==> config.mk <==
export PLATFORM = ihp-sg13g2
export DESIGN_NAME = mem_access_ctrl
export DESIGN_NICKNAME = d
export VERILOG_FILES = /design/src/rtl/mem_access_ctrl.sv
export SDC_FILE = /design/constraint.sdc
export NUM_CORES = 1
export LEC_CHECK = 0
export ABC_AREA = 1
export ABC_CLOCK_PERIOD_IN_PS = 5600
export BUFFER_PORTS_ARGS = -buffer_cell sg13g2_buf_1
export CORE_ASPECT_RATIO = 1.25
export CORE_MARGIN = 20
export CORE_UTILIZATION = 45
export DETAILED_ROUTE_END_ITERATION = 12
export PLACE_DENSITY = 0.75
export SETUP_SLACK_MARGIN = 0.02
export SYNTH_ARGS = -nofsm -noshare
export SYNTH_HDL_FRONTEND = slang
export SYNTH_SLANG_ARGS = --single-unit
==> constraint.sdc <==
create_clock -name clk -period 5.6 [get_ports clk]
set_clock_uncertainty 0.2 [all_clocks]
set_input_delay 0.84 -clock clk [delete_from_list [all_inputs] [get_ports clk]]
set_output_delay 0.84 -clock clk [all_outputs]
set_load 0.05 [all_outputs]
==> src/rtl/mem_access_ctrl.sv <==
// Memory-stage data-bus access controller: turns a Memory-stage request into
// one bus transaction, presents completed load data to the pipeline, and
// raises a sticky error when the bus stalls a transaction for too long.

package mem_access_pkg;
    typedef struct packed {
        logic        valid;
        logic [31:0] addr;
        logic [1:0]  size;
        logic [3:0]  strobe;
        logic [31:0] data;
    } dbus_req_t;

    typedef struct packed {
        logic        addr_ok;
        logic        data_ok;
        logic [31:0] data;
    } dbus_resp_t;
endpackage

// state | meaning
// IDLE  | no transaction in flight; accept a new unflushed request
// ADDR  | request presented on dreq, waiting for addr_ok
// DATA  | address accepted, waiting for data_ok
// HOLD  | access complete, rdata valid until the pipeline advances or flushes
module mem_access_ctrl
    import mem_access_pkg::*;
#(
    parameter int unsigned TIMEOUT = 1000
) (
    input  logic        clk,
    input  logic        resetn,
    input  dbus_req_t   m_req,
    input  logic        advance,
    input  logic        flush,
    output dbus_req_t   dreq,
    input  dbus_resp_t  dresp,
    output logic        stall,
    output logic [31:0] rdata,
    output logic        rdata_valid,
    output logic        err
);

    localparam logic [15:0] TIMEOUT_C = 16'(TIMEOUT);

    typedef enum logic [1:0] {
        S_IDLE = 2'd0,
        S_ADDR = 2'd1,
        S_DATA = 2'd2,
        S_HOLD = 2'd3
    } state_t;

    state_t      state;
    state_t      state_nxt;

    logic [31:0] req_addr;
    logic [1:0]  req_size;
    logic [3:0]  req_strobe;
    logic [31:0] req_data;
    logic        dreq_valid;
    logic        drop;
    logic [15:0] wait_cnt;

    logic        waiting;
    logic        capture;
    logic        complete;
    logic        drop_eff;

    logic        dreq_valid_nxt;
    logic        rdata_valid_nxt;
    logic        drop_nxt;
    logic        err_nxt;
    logic [15:0] wait_cnt_nxt;

    // State register plus all registered outputs and the request register
    always_ff @(posedge clk or negedge resetn) begin
        if (!resetn) begin
            state       <= S_IDLE;
            req_addr    <= '0;
            req_size    <= '0;
            req_strobe  <= '0;
            req_data    <= '0;
            dreq_valid  <= 1'b0;
            rdata       <= '0;
            rdata_valid <= 1'b0;
            drop        <= 1'b0;
            wait_cnt    <= '0;
            err         <= 1'b0;
        end else begin
            state       <= state_nxt;
            if (capture) begin
                req_addr   <= m_req.addr;
                req_size   <= m_req.size;
                req_strobe <= m_req.strobe;
                req_data   <= m_req.data;
            end
            // Stores latch too; the value is simply meaningless to the pipeline
            if (complete) begin
                rdata <= dresp.data;
            end
            dreq_valid  <= dreq_valid_nxt;
            rdata_valid <= rdata_valid_nxt;
            drop        <= drop_nxt;
            wait_cnt    <= wait_cnt_nxt;
            err         <= err_nxt;
        end
    end

    // Next-state: a flushed transaction still finishes its handshake, then skips HOLD
    always_comb begin
        waiting   = (state == S_ADDR) || (state == S_DATA);
        drop_eff  = drop || flush;
        capture   = 1'b0;
        complete  = 1'b0;
        state_nxt = state;
        case (state)
            S_IDLE: begin
                if (m_req.valid && !flush) begin
                    capture   = 1'b1;
                    state_nxt = S_ADDR;
                end
            end
            S_ADDR: begin
                if (dresp.addr_ok && dresp.data_ok) begin
                    complete = 1'b1;
                end else if (dresp.addr_ok) begin
                    state_nxt = S_DATA;
                end
            end
            S_DATA: begin
                if (dresp.data_ok) begin
                    complete = 1'b1;
                end
            end
            S_HOLD: begin
                if (advance || flush) begin
                    state_nxt = S_IDLE;
                end
            end
            default: state_nxt = S_IDLE;
        endcase
        if (complete) begin
            state_nxt = drop_eff ? S_IDLE : S_HOLD;
        end
    end

    // Output/datapath next values, registered above so outputs never glitch
    always_comb begin
        dreq_valid_nxt  = (state_nxt == S_ADDR);
        rdata_valid_nxt = (state_nxt == S_HOLD);

        if (state_nxt == S_IDLE) begin
            drop_nxt = 1'b0;
        end else if (waiting && flush) begin
            drop_nxt = 1'b1;
        end else begin
            drop_nxt = drop;
        end

        if (capture) begin
            wait_cnt_nxt = '0;
        end else if (waiting && (wait_cnt != TIMEOUT_C)) begin
            wait_cnt_nxt = wait_cnt + 16'd1;
        end else begin
            wait_cnt_nxt = wait_cnt;
        end

        // Timeout only reports; the handshake keeps waiting
        err_nxt = err || (waiting && (wait_cnt_nxt == TIMEOUT_C));
    end

    assign dreq = '{valid:  dreq_valid,
                    addr:   req_addr,
                    size:   req_size,
                    strobe: req_strobe,
                    data:   req_data};

    assign stall = m_req.valid && (state != S_HOLD);

endmodule

==> flow_metrics.env, run 1 <==
export IMPL_outcome="finished, violations left"
export IMPL_violations_in_the_final_reports="fanout limit"
export IMPL_min_delay_path_class="flop to flop"
export IMPL_firstDrtPassIters=4
export IMPL_core_area_mm2=0.01964
export IMPL_cts_root_buf="sg13g2_buf_8"
export IMPL_vias_per_cell=5.561
export IMPL_post_synth_and_or_nand_nor_area_fraction=0.09552
export IMPL_floorplan_die_width_um=167.3
export IMPL_maximum_clock_insertion_buffer_count=3
export IMPL_detailedPlace_worstSlack_ns=3.012
export IMPL_flow_area_growth_from_synthesis_pct=35.60
export IMPL_mostFrequentLayoutCell="sg13g2_buf_1"
export IMPL_xor_xnor_cell_area_share_of_the_yosys_netlist=0
export IMPL_drc_marker_count_from_the_first_detailed_route_iteration=179
export IMPL_gpl_final_weighted_congestion=0.5640
export IMPL_report_final_slew_viol_count=0
export IMPL_rows=41
export IMPL_drc=0
export IMPL_yosys_warnings=1
export IMPL_worst_path_largest_cell_delay_ns=0.23
export IMPL_cts_hold_fix_buffers=0
export IMPL_ctsHtreeMaxLevel=5
export IMPL_rr_worst_depth=13
export IMPL_synth_comb_area_leader="multiplexers"
export IMPL_grt_remaining_overflow=0
export IMPL_timing_hold_worst_path_depth=2
export IMPL_timing_hold_worst_endpoint="err"
export IMPL_timing_critical_path_required_ns=4.56
export IMPL_critical_path_reg2reg_startpoint="state[0]"
export IMPL_placement_io_buffers=214
export IMPL_cts_repair_timing_setup_buffer_count=0
export IMPL_grt_first_pass_wirelength_um=29690
export IMPL_power_static_leakage_nw=562.1
export IMPL_number_of_global_route_vias_before_repair=4034
export IMPL_clock_latency_ns=0.36
export IMPL_number_of_synthesized_register_bits=124
export IMPL_final_net_count=770
export IMPL_tightest_slew_ns=0.2545
export IMPL_ys_seq_area_frac=0.6663
export IMPL_leading_cell_types_in_the_layout_fill_and_taps_excluded="249 x sg13g2_buf_1, 124 x sg13g2_dfrbpq_1, 102 x sg13g2_mux2_1"
export IMPL_ys_dominant_reg_cell="sg13g2_dfrbpq_1"
export IMPL_power_density_mw_per_mm2=349.7
export IMPL_final_hold_viol_count=0
export IMPL_timing_final_setup_violations=0
export IMPL_fmaxAchievable_ghz=0.4411
export IMPL_regArea_mm2=0.006075
export IMPL_drv_fanout=1
export IMPL_dr_total_vias=3687
export IMPL_postLayoutSetupSlackWorst_ns=3.333
export IMPL_cts_clk_slew_worst_paths_ns=0.02
export IMPL_tapcell_inserted=0
export IMPL_synth_compound_area_frac=0.007960
export IMPL_place_detailed_hpwl_um=16030
export IMPL_synth_cell_type_count=22
export IMPL_post_synth_instance_area_mm2=0.009117
export IMPL_cp_common_cell="sg13g2_buf_1"
export IMPL_critPathLaunchType="primary input"
export IMPL_syn_num_nets=482
export IMPL_post_synth_inst_count=373
export IMPL_wl_per_cell_um=29.87
export IMPL_cts_buffers=49
export IMPL_maxCapViolations=0
export IMPL_route_final_wire_length_um=19800
export IMPL_fillerInstances=908
export IMPL_dieHeight_um=199.1
export IMPL_crit_path_max_fanout=2
export IMPL_unrepaired_setup_endpoints_after_global_routing="no"
export IMPL_timing_critical_path_cells="buf_1, inv_1, a21oi_1, buf_1"
export IMPL_slew_limit_headroom=0.8985
export IMPL_grt_antenna_before_repair=0
export IMPL_worst_ir_drop_vdd_mv=5.507
export IMPL_final_antenna_net_count=0
export IMPL_post_route_cells_drive_above_1_share=0.09502
export IMPL_post_synth_mux_area_share=0.2030
export IMPL_worst_path_max_delay_cell="sg13g2_buf_1"
export IMPL_cts_sinks=124
export IMPL_finalSetupTns_ns=0
export IMPL_initial_core_util=0.4642
export IMPL_diodes=0
export IMPL_regToRegSetupSlack_ns=3.50
export IMPL_die_area_mm2=0.03332
export IMPL_multi_input_gate_area_in_the_final_layout_mm2=0.002794
export IMPL_grt_max_degree=17
export IMPL_io_pins=215
export IMPL_layout_worst_path_cycle_share=0.4048
export IMPL_hold_path_startpoint="err"
export IMPL_post_synth_cell_area_avg_um2=24.44
export IMPL_critical_path_reg2reg_endpoint="err"
export IMPL_arrival_ns=1.23
export IMPL_tritoncts="done"
export IMPL_groute_usage_overall=0.08005
export IMPL_cp_top_family="buffers and inverters"
export IMPL_worstSetupPathType="primary input to output pin"
export IMPL_cts_repair_resize_count=0
export IMPL_timing_critical_path_to_type="output pin"
export IMPL_timing_final_crit_period_ns=2.267
export IMPL_path_buf_inv=3
[sequential cells by signal, indices dropped and copies added, names as in the netlist]
name         count
rdata           32
req_addr        32
req_data        32
wait_cnt        16
req_strobe       4
req_size         2
state            2
dreq_valid       1
drop             1
err              1
rdata_valid      1
[how the worst max path moves through the flow]
| stage | start | to | slack, ns | depth (start not counted) |
|---|---|---|---|---|
| finish | m_req[70] | stall | 3.33 | 4 |
| floorplan | m_req[70] | stall | 3.36 | 2 |
| CTS | m_req[70] | stall | 3.33 | 4 |
| global route | flush | req_data[30] | 3.29 | 8 |
| detailed placement | flush | req_strobe[2] | 3.01 | 8 |
| global placement | m_req[70] | req_data[29] | 3.06 | 9 |
[per-layer routing]
metal   global-route usage  up-vias  wire (µm)  part of all wire
Metal5                   0        -          0                 0
Metal4            0.001230        0        304             0.015
Metal3              0.1098       54       7647              0.39
Metal2              0.2239     1693      11850              0.60
Metal1                   -     1940          -                 -
[report_power, final]
part           internal (W)  switching (W)
sequential          0.00175       0.000139
clock              0.000847       0.000327
combinational      0.000380       0.000886
[synthesized netlist by cell type, types with 3 or more instances]
library cell / instances / area, µm²
sg13g2_nor3_2: 4 / 65.32
sg13g2_nor2_1: 26 / 188.7
sg13g2_mux2_1: 102 / 1851
sg13g2_nand2b_1: 3 / 27.22
sg13g2_nand3_1: 14 / 127.0
sg13g2_a21oi_1: 6 / 54.43
sg13g2_nand2_1: 25 / 181.4
sg13g2_nand4_1: 4 / 43.55
sg13g2_dfrbpq_1: 124 / 6075
sg13g2_inv_1: 25 / 136.1
sg13g2_nor2_2: 3 / 32.66
sg13g2_buf_1: 12 / 87.09
sg13g2_nor2b_1: 3 / 27.22
sg13g2_nor3_1: 10 / 90.72
[worst register-to-register path, stage delays in order (launching register included)]
cell             delay (ns)
sg13g2_dfrbpq_1        0.24
sg13g2_inv_4           0.04
sg13g2_nor2_2          0.08
sg13g2_nand2b_2        0.16
sg13g2_nand4_1         0.19
sg13g2_nor3_2          0.14
sg13g2_nand4_1         0.22
sg13g2_nor3_2          0.19
sg13g2_nand3_1         0.15
sg13g2_nand3_1         0.09
sg13g2_nand2_1         0.06
sg13g2_nor2b_1         0.08
sg13g2_nand3_1         0.10
sg13g2_nand2_1         0.05
[cell families (layout without fill, tap and decap cells)]
family	after synthesis	count (layout)
buf+inv	40	330
mux	102	102
compound gates	8	8
simple gates	99	99
flops	124	124
[metrics by stage]
step | cells | power, W | cell area (µm²) | hold WS [ns] | utilization
floorplan | 373 | 0.002811 | 9117 | 0.06663 | -
global placement | 610 | 0.003149 | 10840 | 0.08343 | 0.5518
detailed placement | 610 | 0.003170 | 10840 | 0.07258 | 0.5518
CTS | 663 | 0.004360 | 12360 | 0.09090 | 0.6295
global route | 663 | 0.004489 | 12360 | 0.09394 | 0.6295
finish | 663 | 0.004323 | 12360 | 0.08383 | 0.6295
[final cells by class]
cell class	instances	area share
Clock buffer	49	0.1217
Clock inverter	4	0.001761
Inverter	28	0.01306
Multi-Input combinational cell	209	0.2260
Sequential cell	124	0.4913
Timing Repair Buffer	249	0.1462
Note: power is estimated with default switching activity, not from simulation.
==> inputs of run 2 (changes only) <==
ABC_AREA = 0   (was 1)
ABC_CLOCK_PERIOD_IN_PS = 1850   (was 5600)
PLACE_DENSITY = 0.78   (was 0.75)
clock period = 1.85 ns   (was 5.6 ns; I/O delays follow)
==> flow_metrics.env, run 2 <==
export IMPL_die_area_mm2=0.03330
export IMPL_layout_worst_path_cycle_share=0.8468
export IMPL_mostFrequentLayoutCell="sg13g2_buf_1"
export IMPL_timing_final_setup_violations=0
export IMPL_synth_most_common_cell="sg13g2_dfrbpq_1"
export IMPL_crit_path_max_fanout=8
export IMPL_post_synth_inst_count=343
export IMPL_outcome="finished, violations left"
export IMPL_layout_top_registers="rdata (32), req_addr (32), req_data (32)"
export IMPL_cts_clk_slew_worst_paths_ns=0.02
export IMPL_arrival_ns=1.61
export IMPL_number_of_global_route_vias_before_repair=4478
export IMPL_vias_per_cell=5.679
export IMPL_report_final_slew_viol_count=0
export IMPL_groute_usage_overall=0.09856
export IMPL_post_synth_main_area_contributors="sg13g2_dfrbpq_1 67%, sg13g2_mux2_1 20%, sg13g2_nor2_1 1.4%"
export IMPL_flow_area_growth_from_synthesis_pct=54.75
export IMPL_maximum_clock_insertion_buffer_count=3
export IMPL_fmaxAchievable_ghz=0.6383
export IMPL_netlist_top_cells_count="124 x sg13g2_dfrbpq_1, 102 x sg13g2_mux2_1, 18 x sg13g2_nor2_1, 13 x sg13g2_nand2_1, 11 x sg13g2_buf_2"
export IMPL_power_static_leakage_nw=487.8
export IMPL_floorplan_die_width_um=167.3
export IMPL_worst_path_largest_cell_delay_ns=0.29
export IMPL_tapcell_inserted=0
export IMPL_post_synth_top_area_fraction=0.6668
export IMPL_grt_max_degree=17
export IMPL_postLayoutSetupSlackWorst_ns=0.2834
export IMPL_worst_path_max_delay_cell="sg13g2_nor4_2"
export IMPL_cts_root_buf="sg13g2_buf_8"
export IMPL_post_route_cells_drive_above_1_share=0.07919
export IMPL_place_detailed_hpwl_um=16380
export IMPL_number_of_synthesized_register_bits=124
export IMPL_final_hold_viol_count=0
export IMPL_rr_worst_depth=6
export IMPL_cts_buffers=49
export IMPL_synth_largest_area_cell="sg13g2_dfrbpq_1"
export IMPL_drc_marker_count_from_the_first_detailed_route_iteration=228
export IMPL_cts_sinks=124
export IMPL_grt_antenna_before_repair=0
export IMPL_cp_top_family="simple AND/OR/NAND/NOR gates"
export IMPL_synth_cell_type_count=26
export IMPL_dr_total_vias=4231
export IMPL_initial_core_util=0.4639
export IMPL_worst_ir_drop_vdd_mv=18.82
export IMPL_leading_cell_types_in_the_layout_fill_and_taps_excluded="254 x sg13g2_buf_1, 124 x sg13g2_dfrbpq_1, 103 x sg13g2_dlygate4sd3_1"
export IMPL_timing_critical_path_cells="xnor2_1, nor4_2, nand4_1, nor2_1, xnor2_1, nor2_1"
export IMPL_timing_critical_path_to_type="flop"
export IMPL_unrepaired_setup_endpoints_after_global_routing="no"
export IMPL_diodes=0
export IMPL_cts_repair_timing_setup_buffer_count=0
export IMPL_path_buf_inv=0
export IMPL_crit_cells=6
export IMPL_power_density_mw_per_mm2=949.9
export IMPL_final_net_count=852
export IMPL_grt_remaining_overflow=0
export IMPL_drv_fanout=1
export IMPL_placement_io_buffers=214
export IMPL_postLayoutCellArea_mm2=0.01410
export IMPL_worstSetupPathType="flop to flop"
export IMPL_firstDrtPassIters=4
export IMPL_slew_limit_headroom=0.8833
export IMPL_detailedPlace_worstSlack_ns=0.1993
export IMPL_timing_critical_path_required_ns=1.89
export IMPL_critPathLaunchType="flop"
export IMPL_min_delay_path_class="primary input to flop"
export IMPL_ys_seq_area_frac=0.6668
export IMPL_post_layout_total_power_w=0.01339
export IMPL_clock_latency_ns=0.36
export IMPL_ys_dominant_reg_cell="sg13g2_dfrbpq_1"
export IMPL_timing_final_crit_period_ns=1.567
export IMPL_rows=41
export IMPL_tritoncts="done"
export IMPL_post_synth_instance_area_mm2=0.009110
export IMPL_tightest_slew_ns=0.2927
export IMPL_post_dp_cell_area_mm2=0.01089
export IMPL_wl_per_cell_um=32.77
export IMPL_drc=0
export IMPL_grt_first_pass_wirelength_um=35760
export IMPL_maxCapViolations=0
export IMPL_route_final_wire_length_um=24410
export IMPL_ctsHtreeMaxLevel=5
export IMPL_syn_num_nets=452
export IMPL_dieHeight_um=199.1
export IMPL_final_antenna_net_count=0
export IMPL_io_pins=215
export IMPL_finalSetupTns_ns=0
export IMPL_post_synth_cell_area_avg_um2=26.56
export IMPL_gpl_final_weighted_congestion=0.6087
export IMPL_yosys_warnings=1
export IMPL_hold_slack_ns=0.07702
export IMPL_timing_hold_worst_path_depth=4
export IMPL_core_area_mm2=0.01964
export IMPL_violations_in_the_final_reports="fanout limit"
-- run 2: final cells by class --
class | instances | area [µm²]
flip-flops and latches | 124 | 6075
fillers | 797 | 5541
repair buffers | 364 | 3623
multi-input cells | 198 | 2841
clock buffers | 49 | 1504
inverters | 6 | 32.66
clock inverters | 4 | 21.77
-- run 2: per-stage QoR --
step | instances | utilization
5_1_grt | 745 | 0.7178
3_5_place_dp | 589 | 0.5545
4_1_cts | 745 | 0.7178
2_1_floorplan | 343 | -
3_3_place_gp | 589 | 0.5545
6_report | 745 | 0.7178
-- run 2: cell families (layout without fill, tap and decap cells) --
group / Yosys count / count (layout) / share of synthesized area
AO/OA/AOI/OAI: 12 / 12 / 0.01214
XOR/XNOR: 17 / 17 / 0.02709
multiplexers: 102 / 102 / 0.2031
AND/OR/NAND/NOR: 67 / 67 / 0.06951
buffers and inverters: 21 / 423 / 0.02131
flip-flops: 124 / 124 / 0.6668
-- run 2: path summary, 6_finish.rpt --
kind | from | to | slack (ns)
setup reg to reg | state[0] | wait_cnt[15] | 0.28
max in group asynchronous | resetn | req_strobe[2] | 0.82
hold / removal | dresp[32] | state[0] | 0.08
setup / recovery | state[0] | wait_cnt[15] | 0.28
min in group asynchronous | resetn | req_data[4] | 0.24
hold reg to reg | err | err | 0.08
-- run 2: what timing repair did --
action / in CTS / in global routing
endpoints found under the hold margin: 103 / 0
gates resized for setup: 0 / 0
hold buffers: 103 / 0
-- run 2: tightest hold or removal path, stage by stage --
cell	delay, ns
sg13g2_buf_1	0.05
sg13g2_inv_1	0.06
sg13g2_or4_1	0.14
sg13g2_nand2_1	0.06
-- run 2: power breakdown --
part | internal [W] | switching [W]
Clock | 0.00256 | 0.000993
Combinational | 0.00132 | 0.00277
Sequential | 0.00528 | 0.000459
Total | 0.00917 | 0.00422
-- run 2: metal layers --
layer   vias to the layer above  global-route usage  wire length [µm]
Metal3                      103              0.1315              9293
Metal5                        -                   0                 0
Metal4                        0            0.002187               784
Metal2                     2008              0.2799             14330
Metal1                     2120                   -                 -
==> inputs of run 3 (changes only) <==
ABC_AREA = 1   (was 0)
ABC_CLOCK_PERIOD_IN_PS = 1400   (was 1850)
clock period = 1.4 ns   (was 1.85 ns; I/O delays follow)
==> flow_metrics.env, run 3 (synthesis results as in run 1) <==
export IMPL_place_detailed_hpwl_um=16560
export IMPL_slew_limit_headroom=0.8911
export IMPL_cp_common_cell="sg13g2_nor2_2"
export IMPL_tritoncts="done"
export IMPL_cts_sinks=124
export IMPL_regToRegSetupSlack_ns=-0.73
export IMPL_drv_fanout=1
export IMPL_tapcell_inserted=0
export IMPL_detail_route_wirelength_metal2_um=16240
export IMPL_metal4_wire_length_um=1477
export IMPL_layout_top_registers="rdata (32), req_addr (32), req_data (32)"
export IMPL_critical_path_reg2reg_endpoint="err"
export IMPL_dieHeight_um=199.1
export IMPL_report_final_slew_viol_count=0
export IMPL_worst_path_largest_cell_delay_ns=0.28
export IMPL_leading_cell_types_in_the_layout_fill_and_taps_excluded="294 x sg13g2_buf_1, 118 x sg13g2_dfrbpq_1, 105 x sg13g2_dlygate4sd3_1"
export IMPL_tightest_slew_ns=0.2729
export IMPL_gpl_final_weighted_congestion=0.5840
export IMPL_diodes=0
export IMPL_cts_root_buf="sg13g2_buf_8"
export IMPL_maximum_clock_insertion_buffer_count=3
export IMPL_critical_path_reg2reg_startpoint="state[0]"
export IMPL_grt_antenna_before_repair=0
export IMPL_hold_slack_ns=0.03362
export IMPL_min_delay_path_class="primary input to flop"
export IMPL_firstDrtPassIters=4
export IMPL_maxCapViolations=0
export IMPL_floorplan_die_width_um=167.3
export IMPL_rows=41
export IMPL_layout_worst_path_cycle_share=1.521
export IMPL_io_pins=215
export IMPL_cts_clk_slew_worst_paths_ns=0.02
export IMPL_worst_path_max_delay_cell="sg13g2_nand4_1"
export IMPL_timing_critical_path_to_type="flop"
export IMPL_rr_worst_depth=15
export IMPL_flow_area_growth_from_synthesis_pct=67.00
export IMPL_initial_core_util=0.4642
export IMPL_violations_in_the_final_reports="fanout limit, setup timing"
export IMPL_fmaxAchievable_ghz=0.4696
export IMPL_timing_final_setup_violations=12
export IMPL_metal3_wirelength_um=9994
export IMPL_hold_path_startpoint="advance"
export IMPL_core_area_mm2=0.01964
export IMPL_post_layout_total_power_w=0.01819
export IMPL_number_of_global_route_vias_before_repair=4856
export IMPL_grt_first_pass_wirelength_um=39160
export IMPL_die_area_mm2=0.03332
export IMPL_groute_usage_overall=0.1068
export IMPL_route_final_wire_length_um=27710
export IMPL_worst_ir_drop_vdd_mv=28.39
export IMPL_timing_hold_worst_path_depth=6
export IMPL_final_net_count=963
export IMPL_postLayoutSetupSlackWorst_ns=-0.7294
export IMPL_worstSetupPathType="flop to flop"
export IMPL_final_antenna_net_count=0
export IMPL_cts_buffers=49
export IMPL_grt_max_degree=17
export IMPL_timing_critical_path_cells="inv_4, nor2_2, nand2b_2, nand4_1, nor3_2, nand4_1, nor3_2, nand2_2, nor2b_2, buf_2, nor2_2, nor2_2, nor2_2, nand3_1, nand2_1"
export IMPL_drc=0
export IMPL_ctsHtreeMaxLevel=5
export IMPL_unrepaired_setup_endpoints_after_global_routing="yes"
export IMPL_wl_per_cell_um=32.34
export IMPL_power_static_leakage_nw=461.5
export IMPL_power_density_mw_per_mm2=1195
export IMPL_mostFrequentLayoutCell="sg13g2_buf_1"
export IMPL_dr_total_vias=4892
export IMPL_placement_io_buffers=214
export IMPL_timing_hold_worst_endpoint="dreq_valid"
export IMPL_arrival_ns=2.17
export IMPL_vias_per_cell=5.708
export IMPL_timing_critical_path_required_ns=1.44
export IMPL_crit_path_max_fanout=4
export IMPL_drc_marker_count_from_the_first_detailed_route_iteration=235
export IMPL_clock_latency_ns=0.36
export IMPL_timing_final_crit_period_ns=2.129
export IMPL_outcome="finished, violations left"
export IMPL_critPathLaunchType="flop"
export IMPL_grt_remaining_overflow=0
export IMPL_post_route_cells_drive_above_1_share=0.1774
export IMPL_final_hold_viol_count=0
run 3: power by group:
group	switching [W]	internal [W]
logic	0.00388	0.00197
registers	0.000591	0.00699
clock network	0.00137	0.00340
run 3: layer usage:
layer,part of all wire,GRT usage,up-vias
Metal1,-,-,2340
Metal2,0.59,0.3077,2350
Metal3,0.36,0.1335,200
Metal4,0.053,0.009705,2
Metal5,0,0,-
run 3: worst max-delay path by stage:
stage | startpoint | slack (ns) | endpoint
after floorplan | state[0] | -0.32 | err
after global placement | wait_cnt[8] | -0.30 | err
after detailed placement | wait_cnt[9] | -0.41 | err
after CTS | state[0] | -0.42 | err
after global routing | state[0] | -0.83 | err
final | state[0] | -0.73 | err
run 3: through the flow:
step / utilization / cells / TNS, ns / instance area (µm²) / setup slack [ns]
after floorplan: - / 373 / -1.309 / 9119 / -0.3186
after global placement: 0.5817 / 670 / -8.105 / 11420 / -0.3018
after detailed placement: 0.5817 / 670 / -11.14 / 11420 / -0.4142
after CTS: 0.7567 / 836 / -2.556 / 14860 / -0.4154
after global routing: 0.7753 / 857 / -6.747 / 15230 / -0.8291
final: 0.7753 / 857 / -5.667 / 15230 / -0.7294
run 3: what timing repair did:
item | in CTS | in global routing
setup endpoints to repair | 77 | 100
pin swaps | 8 | 16
resized for setup | 41 | 46
setup buffers | 9 | 29
hold buffers | 105 | 0
hold endpoints to repair | 104 | 0
run 3: layout make-up:
| class | instances | area [µm²] |
|---|---|---|
| multi-input cells | 209 | 2928 |
| flip-flops and latches | 124 | 6086 |
| inverters | 28 | 176.0 |
| repair buffers | 442 | 4503 |
| fillers | 623 | 4413 |
| clock buffers | 50 | 1511 |
| clock inverters | 4 | 21.77 |
run 3: worst max-delay path, delay by kind of cell, from the launching register on:
family | cells | cell delay, ns
simple gates | 13 | 1.48
flops | 1 | 0.19
buf+inv | 2 | 0.14
